## src/rtl/riscv_pkg.sv

```systemverilog
// Shared RISC-V definitions: branch funct3 encodings and default datapath width.
package riscv_pkg;

   localparam int DEFAULT_XLEN = 32;

   localparam logic [2:0] F3_BEQ  = 3'b000;
   localparam logic [2:0] F3_BNE  = 3'b001;
   localparam logic [2:0] F3_BLT  = 3'b100;
   localparam logic [2:0] F3_BGE  = 3'b101;
   localparam logic [2:0] F3_BLTU = 3'b110;
   localparam logic [2:0] F3_BGEU = 3'b111;

endpackage

```

## src/rtl/branch_cond.sv

```systemverilog
// Branch condition evaluation: maps funct3 and ALU compare flags to a taken flag.
module branch_cond
   import riscv_pkg::*;
(
   input  logic [2:0] funct3,
   input  logic       zero,
   input  logic       less_signed,
   input  logic       less_unsigned,
   output logic       cond
);

   // Decode the six RV32I branch types; reserved encodings never take.
   always_comb begin
      cond = 1'b0;
      case (funct3)
         F3_BEQ:  cond = zero;
         F3_BNE:  cond = ~zero;
         F3_BLT:  cond = less_signed;
         F3_BGE:  cond = ~less_signed;
         F3_BLTU: cond = less_unsigned;
         F3_BGEU: cond = ~less_unsigned;
         default: cond = 1'b0;
      endcase
   end

endmodule

```

## src/rtl/sat_counter.sv

```systemverilog
// Saturating event counter: counts inc pulses and sticks at all-ones.
module sat_counter #(
   parameter int CNT_WIDTH = 16
) (
   input  logic                 clock,
   input  logic                 reset,
   input  logic                 inc,
   output logic [CNT_WIDTH-1:0] count
);

   logic [CNT_WIDTH-1:0] count_reg;

   // Increment on request unless already saturated.
   always_ff @(posedge clock or posedge reset) begin
      if (reset) begin
         count_reg <= '0;
      end else if (inc && (count_reg != '1)) begin
         count_reg <= count_reg + CNT_WIDTH'(1);
      end
   end

   assign count = count_reg;

endmodule

```

## src/rtl/next_pc_unit.sv

```systemverilog
// Program-counter stage: owns the PC, selects the next PC from branch/jump
// controls, traps misaligned targets and keeps branch statistics.
module next_pc_unit
   import riscv_pkg::*;
#(
   parameter int              XLEN      = DEFAULT_XLEN,
   parameter logic [XLEN-1:0] RESET_PC  = '0,
   parameter logic [XLEN-1:0] TRAP_PC   = XLEN'(32'h0000_0100),
   parameter int              CNT_WIDTH = 16
) (
   input  logic                 clock,
   input  logic                 reset,
   input  logic                 enable,
   input  logic                 branch,
   input  logic                 jump,
   input  logic                 jalr,
   input  logic [2:0]           funct3,
   input  logic                 zero,
   input  logic                 less_signed,
   input  logic                 less_unsigned,
   input  logic [XLEN-1:0]      imm,
   input  logic [XLEN-1:0]      rs1_value,
   output logic [XLEN-1:0]      pc,
   output logic [XLEN-1:0]      pc_plus4,
   output logic                 redirect,
   output logic                 misaligned,
   output logic [CNT_WIDTH-1:0] branch_count,
   output logic [CNT_WIDTH-1:0] taken_count
);

   logic [XLEN-1:0] pc_reg;
   logic [XLEN-1:0] pc_next;
   logic            redirect_reg;
   logic            misaligned_reg;

   logic            cond;
   logic [XLEN-1:0] jalr_sum;
   logic [XLEN-1:0] rel_target;
   logic [XLEN-1:0] target;
   logic            taken;
   logic            trap;

   branch_cond u_branch_cond (
      .funct3        (funct3),
      .zero          (zero),
      .less_signed   (less_signed),
      .less_unsigned (less_unsigned),
      .cond          (cond)
   );

   assign pc_plus4   = pc_reg + XLEN'(4);
   assign jalr_sum   = rs1_value + imm;
   assign rel_target = pc_reg + imm;
   assign taken      = jalr | jump | (branch & cond);

   // Target priority: jalr over jump over taken branch; sequential otherwise.
   // JALR clears bit 0 of the sum; only bit 1 can then cause a trap.
   always_comb begin
      target  = pc_plus4;
      if (jalr) begin
         target = jalr_sum & ~XLEN'(1);
      end else if (jump || (branch && cond)) begin
         target = rel_target;
      end
      trap    = taken & target[1];
      pc_next = trap ? TRAP_PC : target;
   end

   // PC and one-cycle status pulses; a stall holds the PC but drops pulses.
   always_ff @(posedge clock or posedge reset) begin
      if (reset) begin
         pc_reg         <= RESET_PC;
         redirect_reg   <= 1'b0;
         misaligned_reg <= 1'b0;
      end else if (enable) begin
         pc_reg         <= pc_next;
         redirect_reg   <= taken;
         misaligned_reg <= trap;
      end else begin
         redirect_reg   <= 1'b0;
         misaligned_reg <= 1'b0;
      end
   end

   // Branch count includes branches overridden by jump/jalr; taken count does not.
   sat_counter #(.CNT_WIDTH(CNT_WIDTH)) u_branch_cnt (
      .clock (clock),
      .reset (reset),
      .inc   (enable & branch),
      .count (branch_count)
   );

   sat_counter #(.CNT_WIDTH(CNT_WIDTH)) u_taken_cnt (
      .clock (clock),
      .reset (reset),
      .inc   (enable & branch & cond & ~jump & ~jalr),
      .count (taken_count)
   );

   assign pc         = pc_reg;
   assign redirect   = redirect_reg;
   assign misaligned = misaligned_reg;

endmodule
```

## config.mk

```make
export PLATFORM = ihp-sg13g2
export DESIGN_NAME = next_pc_unit
export DESIGN_NICKNAME = d
export VERILOG_FILES = /design/src/rtl/riscv_pkg.sv /design/src/rtl/branch_cond.sv /design/src/rtl/sat_counter.sv /design/src/rtl/next_pc_unit.sv
export SDC_FILE = /design/constraint.sdc
export NUM_CORES = 1
export LEC_CHECK = 0
export BUFFER_PORTS_ARGS = -buffer_cell sg13g2_buf_1
export CAP_MARGIN = 10
export CORE_ASPECT_RATIO = 0.7
export CORE_MARGIN = 24
export CORE_UTILIZATION = 30
export CTS_CLUSTER_SIZE = 8
export DETAILED_ROUTE_END_ITERATION = 16
export HOLD_SLACK_MARGIN = 0.03
export SYNTH_ARGS = -nofsm -noshare
export SYNTH_HDL_FRONTEND = slang
export SYNTH_SLANG_ARGS = --single-unit
```

## constraint.sdc

```tcl
create_clock -name clock -period 2.55 [get_ports clock]
set_input_delay 0.6375 -clock clock [delete_from_list [all_inputs] [get_ports clock]]
set_output_delay 0.6375 -clock clock [all_outputs]
set_load 0.1 [all_outputs]
```

==> results summary, run 1 <==
Synthesis instantiated 32 different standard cells from the library. The number of ports placed on the die boundary is 174. The number of sinks driven by the clock tree is 66. The kind of end point of the critical path is an output port. The average cell area after synthesis came out at 12.2 um2. The sequential element share of the synthesized area came out at 24.1%. The internal power came out at 3470 uW. The net switching power is 2630 uW. The maximum clock insertion buffer count came out at 2. The average wire length per cell after detail routing came out at 27.4 um. Clock-pin slew was measured on the worst setup and hold paths at 0.03 ns.

The overall track demand over capacity in global routing is 7.63%. After routing the design area is 17000 um2. The number of inserted diodes came out at 0. For the final database, setup skew stands at 0.00934 ns. The number of flip-flops in the largest register is 32. Along the worst path, the maximum fanout reaches 5. The worst setup path startpoint is pc[2]. The instance count of the mapped netlist is 1103. The cell sitting at the root of the clock tree is a buf_8. The slew of the pin with the lowest slew margin came out at 0.483 ns. The estimated wirelength of the detail-placed design came out at 33800 um. Net switching is 43.0% of the power. The number of vias per cell came out at 5.85. The count of final max-slew check failures is 0.

From synthesis to final layout, the design area changed by 26.4%. The clock share of power came out at 22.3%. Setup repair after global routing could not meet its margin everywhere. Static timing analysis puts the maximum clock frequency at 377 MHz. The critical hold path startpoint is u_branch_cnt.count[12]. By instance count, the cell type seen most on the critical path is nand4_1.

Traced cell by cell, the critical path runs through and4_1 > nand4_1 > buf_4 > or2_1 > nor4_2 > and2_1 > and4_2 > nand4_1 > xnor2_1 > buf_8. The endpoint of the worst hold path is u_branch_cnt.count[12]. The category of the most critical setup path is reg2out. The part of the power in registers is 29.5%.

The remaining routing DRC violations is 0. The post-synth net total came out at 1179. By area the synthesized netlist is led by dfrbpq_1 24%, xnor2_1 14%, o21ai_1 6.7%, nand2_1 6.3%, nor2_1 5.8%. The vertical die dimension came out at 225 um. The total number of placement rows came out at 46. The H-tree was split into 4 levels. The shortest clock period the worst path allows after layout is 2.65 ns. The wire length of the first global-routing pass is 59700 um.

The worst register-to-register path has a depth of 25. Prior to clock tree synthesis, the placed netlist has a worst setup slack of -0.324 ns. The count of vias placed by the detailed router is 8472.

For this run, the slowest stage of the critical path takes 0.22 ns. The number of max-fanout violations in the final report came out at 1. The net count reported at finish is 1512. Grouping stages by cell kind, the critical path spends the most delay in simple AND/OR/NAND/NOR gates. In this run the critical register-to-register path is captured at pc[26]. The run finished, with violations left.

The count of synthesis-stage warnings from yosys is 1. The most common cell in the synthesized netlist is xnor2_1. The share of synthesized area in the top cell type comes to 24.1%. The first-pass detailed-route iteration total is 4. The post-route netlist has 6.42% of its cells at a drive strength greater than 1.

The number of cells traversed by the worst hold path is 1. In this run the critical register-to-register path is launched from pc[2]. During placement, the flow inserted port buffers numbering 173. In this run the cell area of the synthesized design comes to 13400 um2.

For this run, the leading register cell type out of synthesis is dfrbpq_1. Ranked by instance count, the synthesized netlist is headed by 126 x xnor2_1, 117 x nand2_1, 107 x nor2_1. The leftover overflow at the end of global routing came out at 0.

The synthesized design spends more area on one cell type than any other, namely dfrbpq_1. The critical path's slowest cell is and4_2. The routed wire length came out at 39700 um. The tap cell count came out at 0. The die covers 67600 um2.

The later pin in the worst-skew pair is clocked with a latency of 0.30 ns. The tool flagged a number of max-cap violations equal to 0. The leakage power is 1.76 uW. The region available for standard cell placement spans 43900 um2. The worst supply voltage drop on vdd is 13.7 mV. At the end of routability-driven placement, the weighted congestion stood at 0.525. Entering global routing, the biggest net connects 17 pins. The starting utilization of the core area is 30.5%. After layout, the worst setup slack is -0.103 ns. The number of buffers created by CTS is 17. The data required time at the worst endpoint is 1.91 ns. Cells fill 38.6% of the core in the end.

The final reports fail on fanout limit, setup timing. The combinational share of power came out at 48.1%. The via count of the first global-routing pass is 8621.

The class of the most critical hold timing path is reg2reg. Setup violations remaining at the end of the flow were counted as 4. The final clock period utilization by the worst path came out at 104%. The arrival time at the worst endpoint is 2.02 ns.

The ratio of total power to cell area came out at 360 nW/um2. The first routing iteration left 383 violations. The hold violation count in the final report came to 0. The initial antenna violation count came out at 0. The die extent in x came out at 301 um. The area after detailed placement came out at 15700 um2. After clock tree synthesis, the flow added hold-fix buffers numbering 0. The number of buffers and inverters on the critical path is 2. The type of origin of the critical path is a flop. Headroom to the max-slew limit came out at 80.7%. The flip-flop and latch count after synthesis came out at 66. The setup slack of the most critical reg-to-reg path came out at 0.11 ns. TritonCTS built the clock tree. The final antenna-violating net count came out at 0.
-- final cells by class --
type                    instances  area (um2)
fillers                      2935       26900
multi-input cells             875        9010
repair buffers                423        3590
flip-flops and latches         66        3240
clock buffers                  17         749
inverters                      53         288
clock inverters                14        76.2
-- stage by stage --
stage / std cells / hold WS, ns / TNS, ns / total power [uW]
6_report: 1448 / 0.287 / -0.329 / 6100
2_1_floorplan: 1103 / 0.553 / -6.92 / 3920
5_1_grt: 1448 / 0.299 / -1.41 / 6400
3_5_place_dp: 1381 / 0.283 / -2.79 / 4700
3_3_place_gp: 1381 / 0.278 / -2.36 / 4670
4_1_cts: 1438 / 0.292 / -0.630 / 6100
-- metal layers --
layer | part of all wire [%] | track usage, % | up-vias | wire length (um)
Metal1 | - | - | 4478 | -
Metal2 | 50 | 17.3 | 3841 | 19800
Metal3 | 48 | 13.5 | 153 | 19100
Metal4 | 1.9 | 0 | 0 | 758
Metal5 | 0 | 0 | - | 0
-- repair_timing --
item | CTS | global route
setup buffers | 26 | 13
resized for setup | 6 | 24
pin swaps | 13 | 24
endpoints found under the setup margin | 8 | 24
-- cell usage in the layout (no fill, tap or decap), types with 7 or more instances in the layout --
cell | netlist | final
nor2_1 | 107 | 104
nand2b_1 | 15 | 15
buf_1 | 89 | 367
a21o_1 | 28 | 28
dfrbpq_1 | 66 | 63
xor2_1 | 30 | 30
nand4_1 | 32 | 32
nor4_1 | 9 | 8
buf_2 | 12 | 26
nor2b_1 | 8 | 8
o21ai_1 | 99 | 99
or3_1 | 9 | 9
nor3_1 | 34 | 31
xnor2_1 | 126 | 126
buf_16 | 1 | 17
buf_8 | 4 | 26
inv_1 | 53 | 67
or4_1 | 7 | 7
a21oi_1 | 82 | 81
nand2_1 | 117 | 115
a22oi_1 | 30 | 30
or2_1 | 17 | 17
and2_1 | 34 | 34
a221oi_1 | 20 | 20
nand3_1 | 46 | 46
-- logic make-up (layout without fill, tap and decap cells) --
logic type / after synthesis / after routing / share of synthesized area (%)
AND/OR/NAND/NOR: 457 / 457 / 30.0
multiplexers: 3 / 3 / 0.406
AO/OA/AOI/OAI: 259 / 259 / 19.5
buffers and inverters: 162 / 507 / 9.15
flip-flops: 66 / 66 / 24.1
XOR/XNOR: 156 / 156 / 16.9
-- worst register-to-register path, stage by stage, from the launching register on --
cell	delay (ns)
dfrbpq_2	0.19
and4_1	0.19
nand4_1	0.11
buf_4	0.12
nor4_2	0.08
buf_2	0.12
nand4_1	0.09
buf_2	0.11
buf_4	0.09
nor2_2	0.05
xnor2_1	0.10
buf_1	0.09
buf_1	0.06
buf_1	0.06
buf_1	0.06
buf_1	0.07
buf_1	0.07
buf_1	0.07
buf_1	0.07
buf_1	0.06
buf_1	0.06
buf_1	0.08
nor2_1	0.04
nor3_2	0.09
a21oi_1	0.06
o21ai_1	0.09
-- power groups by stage --
stage | clock [uW] | combinational [uW] | sequential, uW
after floorplan | 0 | 1560 | 2360
after global placement | 0 | 2870 | 1810
after detailed placement | 0 | 2890 | 1810
after CTS | 1380 | 2920 | 1800
after global routing | 1440 | 3140 | 1830
final | 1360 | 2940 | 1800
-- worst max-delay path by stage --
stage	cells after the start	slack, ns	end
3_5_place_dp	14	-0.32	pc[30]
5_1_grt	12	-0.26	pc_plus4[30]
6_report	10	-0.10	pc_plus4[31]
3_3_place_gp	14	-0.30	pc[31]
2_1_floorplan	13	-0.67	pc_plus4[31]
4_1_cts	10	-0.15	pc_plus4[29]
Note: power is estimated with default switching activity, not from simulation.
==> run 2, diff against run 1 <==
Settings changed: CORE_MARGIN 24 to 20, MAX_ROUTING_LAYER set to Metal4.
==> results summary, run 2 (synthesis results as in run 1) <==
The vertical die dimension came to 217 um (-3.6%). The part of the power in registers came out at 29.6% (about the same). The leftover overflow at the end of global routing is 0 (unchanged).

The remaining routing DRC violations is 0 (unchanged). The post-route worst setup slack came out at -0.126 ns (-0.0228 ns). The worst supply voltage drop on vdd is 13.1 mV (-4.5%). The starting utilization of the core area came out at 30.5% (unchanged). The average wire length per cell after detail routing is 27.7 um (+0.89%). The number of flip-flops in the largest register came out at 32 (unchanged). The slew of the pin with the lowest slew margin is 0.472 ns (-0.0107 ns).

The share of cells above drive strength 1 came out at 5.99% (-0.43 points). The largest individual stage delay along the critical path comes from the cell and4_2. The worst reg2reg path endpoint is pc[28]. The critical path is of the reg2out type. Setup repair after global routing could not meet its margin everywhere.

The number of buffers and inverters on the critical path came out at 2 (unchanged). The combinational share of power is 47.9% (-0.2 points). The area growth from synthesis to layout is 24.7%. The area after detailed placement is 15700 um2 (-0.42%). The number of max-fanout violations in the final report came out at 1 (unchanged).

The maximum level of the CTS H-tree is 4 (unchanged). The area of the core region came to 43900 um2 (unchanged). The pin count of the biggest net entering global routing is 17 (unchanged).

The die extent in x came out at 293 um (-2.7%). The clock latency on the worst-skew pair is 0.30 ns (about the same). The TritonCTS clock tree is built.

The final setup TNS is -0.379 ns (-0.0503 ns). The data required time at the worst endpoint came out at 1.91 ns (about the same). The total length of routed Metal3 wires came to 19100 um (-0.33%). The clock share of power is 22.5% (+0.2 points). The Metal3 usage came to 14.3% (+0.73 points).

The estimated wirelength of the detail-placed design came out at 33200 um (-1.7%). The worst-case headroom to the max-slew limit is 81.2% (+0.43 points). The number of failing setup endpoints in the final timing report came out at 4 (unchanged). The cell sitting at the root of the clock tree is a buf_8. The area used by multi-input combinational logic came out at 9000 um2 (about the same). The worst-case clock skew was 0.0136 ns (+0.00430 ns). The reported max-cap violation count is 0 (unchanged).

The number of I/O port buffers came out at 173 (unchanged). The count of fill cells added during filler insertion was 2928 (-0.24%). The via count of the first global-routing pass is 8684 (+0.73%). The number of vias per cell is 5.96 (+1.8%). The class of the most critical hold timing path is reg2reg. The clock edge transition at the registers on the reported setup and hold paths is 0.03 ns (about the same). The critical path goes through and4_1 > nand4_1 > buf_2 > or2_1 > nor4_2 > and2_2 > and4_2 > nand4_1 > xnor2_1 > buf_8. The net switching power came out at 2620 uW (-0.27%). The number of sinks driven by the clock tree came out at 66 (unchanged). The kind of end point of the critical path is an output port. Metal2 is the most crowded layer. The path with the worst hold slack has its endpoint at u_taken_cnt.count[10]. The Metal4 wire length came to 974 um (+28%). The final clock period utilization by the worst path was 105% (+0.89 points). The total number of placement rows was 46 (unchanged).

The first-pass detailed-route iteration total came out at 4 (unchanged). The kind of cell with the highest combined delay along the critical path is simple AND/OR/NAND/NOR gates. The checks that failed: fanout limit, setup timing. The final antenna-violating net count was 0 (unchanged).

In this run the most critical hold path is launched from u_taken_cnt.count[10]. The most numerous cell type found on the critical path is nand4_1. The worst register-to-register path begins at pc[8]. The DRC violation total after the first TritonRoute iteration came out at 390 (+1.8%). The count of final max-slew check failures came out at 0 (unchanged). The count of vias placed by the detailed router came out at 8453 (-0.22%). The maximum clock frequency is 374 MHz (-0.85%).

The switching share of power came out at 43.2% (+0.16 points). The ratio of total power to cell area is 363 nW/um2 (+0.75%). The initial antenna violation count is 0 (unchanged).

The final estimated routing congestion in global placement came out at 0.643 (+23%). The Metal4 capacity usage during global routing came out at 0.0336% (+0.034 points). The number of inserted diodes is 0 (unchanged). The top cell types in the final layout, fill and taps aside, are 343 x buf_1, 126 x xnor2_1, 115 x nand2_1, 104 x nor2_1, 99 x o21ai_1. The arrival time at the worst endpoint is 2.04 ns (+0.02 ns). The maximum cell stage delay along the critical path is 0.21 ns (about the same). The internal power was 3440 uW (-0.93%). The overall track demand over capacity in global routing is 11.2% (+3.5 points). The run finished, with violations left. The area used by sequential logic in the layout came to 3240 um2 (-0.11%). The Metal2 routing resource usage after global routing is 18.4% (+1.1 points). The hold violation count in the final report is 0 (unchanged). The shortest clock period the worst path allows after layout is 2.68 ns (+0.0228 ns).

The routed wire length came out at 39300 um (-1.1%). The wire length the detailed router placed on Metal2 came out at 19200 um (-3.0%). The number of buffers created by CTS came to 17 (unchanged). The overall die area is 63500 um2 (-6.1%). The maximum fanout encountered on the critical timing path is 4 (-1). The number of cells traversed by the worst hold path came out at 1 (unchanged). The maximum clock insertion buffer count came out at 2 (unchanged). The leakage power came out at 1.77 uW (+0.97%). The depth of the worst register-to-register path was 15 (-40%).

The cell area after layout came out at 16700 um2 (-1.4%). The net count reported at finish came out at 1483 (-1.9%). The setup slack of the most critical reg-to-reg path came out at 0.21 ns (+0.10 ns). The worst setup path is launched from a flop.

The most common cell after layout, fill and taps aside is buf_1. The wire length of the first global-routing pass was 59900 um (+0.37%). The total power is 6060 uW (-0.64%).

The tap cell count came out at 0 (unchanged). The number of ports placed on the die boundary was 174 (unchanged).
run 2: what timing repair did:
action / 4_1_cts / 5_1_grt
hold buffers: 0 / 0
gates cloned: 0 / 0
setup buffers: 10 / 12
setup endpoints to repair: 6 / 21
gates resized for setup: 7 / 12
pin swaps: 13 / 16
run 2: cell type report:
type / instances / area share [%]
clock buffer: 17 / 4.48
clock inverter: 14 / 0.456
inverter: 53 / 1.73
multi-input combinational: 875 / 53.9
sequential: 66 / 19.3
timing repair buffer: 394 / 20.1
run 2: worst max path at each step:
| stage | slack [ns] | cells after the start | endpoint | startpoint |
|---|---|---|---|---|
| global route | -0.32 | 10 | pc_plus4[31] | pc[2] |
| finish | -0.13 | 10 | pc_plus4[31] | pc[2] |
| global placement | -0.16 | 14 | pc[30] | imm[5] |
| floorplan | -0.67 | 13 | pc_plus4[31] | pc[4] |
| CTS | -0.16 | 10 | pc_plus4[31] | pc[2] |
| detailed placement | -0.18 | 15 | pc[27] | imm[5] |
run 2: power groups by stage:
stage	registers [uW]	clock network [uW]	logic, uW
floorplan	2360	0	1560
detailed placement	1800	0	2870
finish	1800	1360	2900
CTS	1790	1390	2890
global placement	1800	0	2850
global route	1810	1430	3090
run 2: routing by layer:
| layer | part of all wire [%] | up-vias |
|---|---|---|
| Metal5 | 0 | - |
| Metal4 | 2.5 | 0 |
| Metal1 | - | 4422 |
| Metal3 | 49 | 176 |
| Metal2 | 49 | 3855 |
run 2: per-stage QoR:
stage	hold WS, ns	worst slack, ns	utilization (%)	std cells
6_report	0.286	-0.126	38.1	1419
3_5_place_dp	0.286	-0.183	35.7	1368
4_1_cts	0.293	-0.165	37.8	1409
2_1_floorplan	0.553	-0.669	-	1103
3_3_place_gp	0.278	-0.162	35.7	1368
5_1_grt	0.310	-0.319	38.1	1419
==> run 3, diff against run 2 <==
Settings changed: CTS_BUF_LIST set to sg13g2_buf_8.
==> results summary, run 3 (synthesis results as in run 1) <==
The most common cell after layout, fill and taps aside is buf_1. The maximum level of the CTS H-tree came out at 4 (unchanged). The area growth from synthesis to layout is 22.4%. The utilization after layout came out at 37.4% (-0.71 points). The overall track demand over capacity in global routing is 11.1% (-0.012 points). The clock edge transition at the registers on the reported setup and hold paths is 0.03 ns (about the same). The family with the most delay on the worst path is simple AND/OR/NAND/NOR gates. The critical path's slowest cell is xnor2_1. The wire length of the first global-routing pass came to 59800 um (-0.20%). The number of max-fanout violations in the final report is 1 (unchanged). The worst setup timing slack at the placement stage came out at -0.183 ns (unchanged).

The routed wire length is 39300 um (+0.17%). The number of cells after detailed placement is 1368 (unchanged). The signal on the critical path passes through and4_1 > nand4_1 > buf_2 > or2_1 > nor4_2 > and2_1 > and4_2 > nand2_1 > xnor2_1 > buf_8. The worst-case headroom to the max-slew limit is 81.1% (about the same). The number of buffers created by CTS was 17 (unchanged). STA classifies the critical path endpoint as an output port. In this run the clock root is driven by a buf_8.

The via count of the first global-routing pass is 8708 (+0.28%). The pin count of the biggest net entering global routing is 17 (unchanged). The data required time at the worst endpoint is 1.91 ns (about the same). The slew of the pin with the lowest slew margin is 0.474 ns (+0.00122 ns).

The number of buffers and inverters on the critical path was 2 (unchanged). The area of the core region was 43900 um2 (unchanged). The number of failing setup endpoints in the final timing report was 3 (-1).

The average wire length per cell after detail routing came out at 27.7 um (about the same). The final clock period utilization by the worst path came to 102% (-2.7 points). The net count reported at finish is 1486 (+0.20%).

The number of flip-flops in the largest register came out at 32 (unchanged). The reported max-cap violation count came to 0 (unchanged). The worst setup path is launched from a flop. The Metal4 capacity usage during global routing is 0.0740% (+0.040 points). The die extent in x is 293 um (unchanged). The number of non-filler instances in the completed layout came to 1422 (+0.21%). The remaining routing DRC violations is 0 (unchanged). The number of I/O port buffers is 173 (unchanged). The run finished, with violations left. The final antenna-violating net count came out at 0 (unchanged).

The final estimated routing congestion in global placement came out at 0.643 (unchanged). The number of sinks driven by the clock tree came to 66 (unchanged). In the layout the commonest cells are 341 x buf_1, 126 x xnor2_1, 116 x nand2_1, 104 x nor2_1, 99 x o21ai_1. The post-route worst setup slack came out at -0.0563 ns (+0.0693 ns). The maximum clock frequency came out at 384 MHz (+2.7%). The count of vias placed by the detailed router came to 8424 (-0.34%). The initial antenna violation count came out at 0 (unchanged). The leakage power came out at 1.78 uW (+0.42%).

TritonCTS built the clock tree. Setup repair after global routing could not meet its margin everywhere. The estimated wirelength of the detail-placed design is 33200 um (unchanged).

The leftover overflow at the end of global routing is 0 (unchanged). The share of cells above drive strength 1 is 6.40% (+0.41 points). The shortest clock period the worst path allows after layout was 2.61 ns (-0.0693 ns). The ratio of total power to cell area came to 338 nW/um2 (-6.8%). The maximum cell stage delay along the critical path was 0.22 ns (about the same).

The number of vias per cell came to 5.92 (-0.55%). The Metal2 routing resource usage after global routing is 18.1% (-0.23 points). The overall die area was 63500 um2 (unchanged). The smallest hold slack is 0.287 ns (+0.000407 ns). The count of final max-slew check failures is 0 (unchanged). The Metal3 usage came out at 14.4% (+0.12 points).

The arrival time at the worst endpoint is 1.97 ns (-0.07 ns). The worst-case clock skew was 0.00623 ns (-0.00741 ns). The tap cell count was 0 (unchanged).

The number of inserted diodes is 0 (unchanged). The hold violation count in the final report came out at 0 (unchanged). The maximum fanout encountered on the critical timing path is 4 (unchanged). The number of buffers inserted by hold repair at cts is 0 (unchanged).

The number of ports placed on the die boundary came to 174 (unchanged). The clock latency on the worst-skew pair came out at 0.23 ns (-0.07 ns). The worst setup path is of the reg2out kind. The worst supply voltage drop on vdd is 8.67 mV (-34%).

The vertical die dimension came out at 217 um (unchanged). The final reports fail on fanout limit, setup timing. The first-pass detailed-route iteration total is 5 (+1).

The starting utilization of the core area is 30.5% (unchanged). The total number of placement rows is 46 (unchanged). The maximum clock insertion buffer count was 2 (unchanged). The DRC violation total after the first TritonRoute iteration came out at 357 (-8.5%). The global routing stage identified its most utilized layer as Metal2. The path class of the tightest hold or removal check is reg2reg.
==> run 3: cell count changes in the layout (fill, tap and decap cells not counted), sizes merged <==
cell | previous run | this run
buf | 411 | 414
==> run 3: area by class of cell <==
class	instances	area, um2
Clock buffer	17	401
Clock inverter	14	76.2
Fill cell	2955	27500
Inverter	53	288
Multi-Input combinational cell	875	9030
Sequential cell	66	3230
Timing Repair Buffer	397	3380
==> run 3: worst paths after layout <==
path	from	end	slack [ns]	cells after the start
max	pc[5]	pc_plus4[29]	-0.06	10
min	u_taken_cnt.count[10]	u_taken_cnt.count[10]	0.29	1
max reg2reg	pc[8]	pc[28]	0.26	15
min reg2reg	u_taken_cnt.count[10]	u_taken_cnt.count[10]	0.29	1
max in group asynchronous	reset	u_taken_cnt.count[6]	1.23	4
min in group asynchronous	reset	u_taken_cnt.count[15]	0.77	2
==> run 3: metrics by stage <==
| step | instance area (um2) | setup TNS [ns] | total power [uW] |
|---|---|---|---|
| CTS | 16200 | -0.307 | 5530 |
| detailed placement | 15700 | -1.17 | 4680 |
| global route | 16400 | -1.05 | 5820 |
| global placement | 15700 | -0.837 | 4650 |
| finish | 16400 | -0.103 | 5550 |
| floorplan | 13400 | -6.92 | 3920 |
==> run 3: report_power, final <==
part | internal [uW] | switching [uW]
Sequential | 1650 | 148
Combinational | 849 | 2070
Clock | 501 | 328
==> run 3: routing by layer <==
layer	vias up	routed length, um
Metal5	-	0
Metal3	155	19200
Metal1	4430	-
Metal2	3839	19200
Metal4	0	933
==> run 3: what timing repair did <==
action,4_1_cts,5_1_grt
pin swaps,10,25
setup endpoints to repair,6,21
gates resized for setup,2,20
setup buffers,9,17
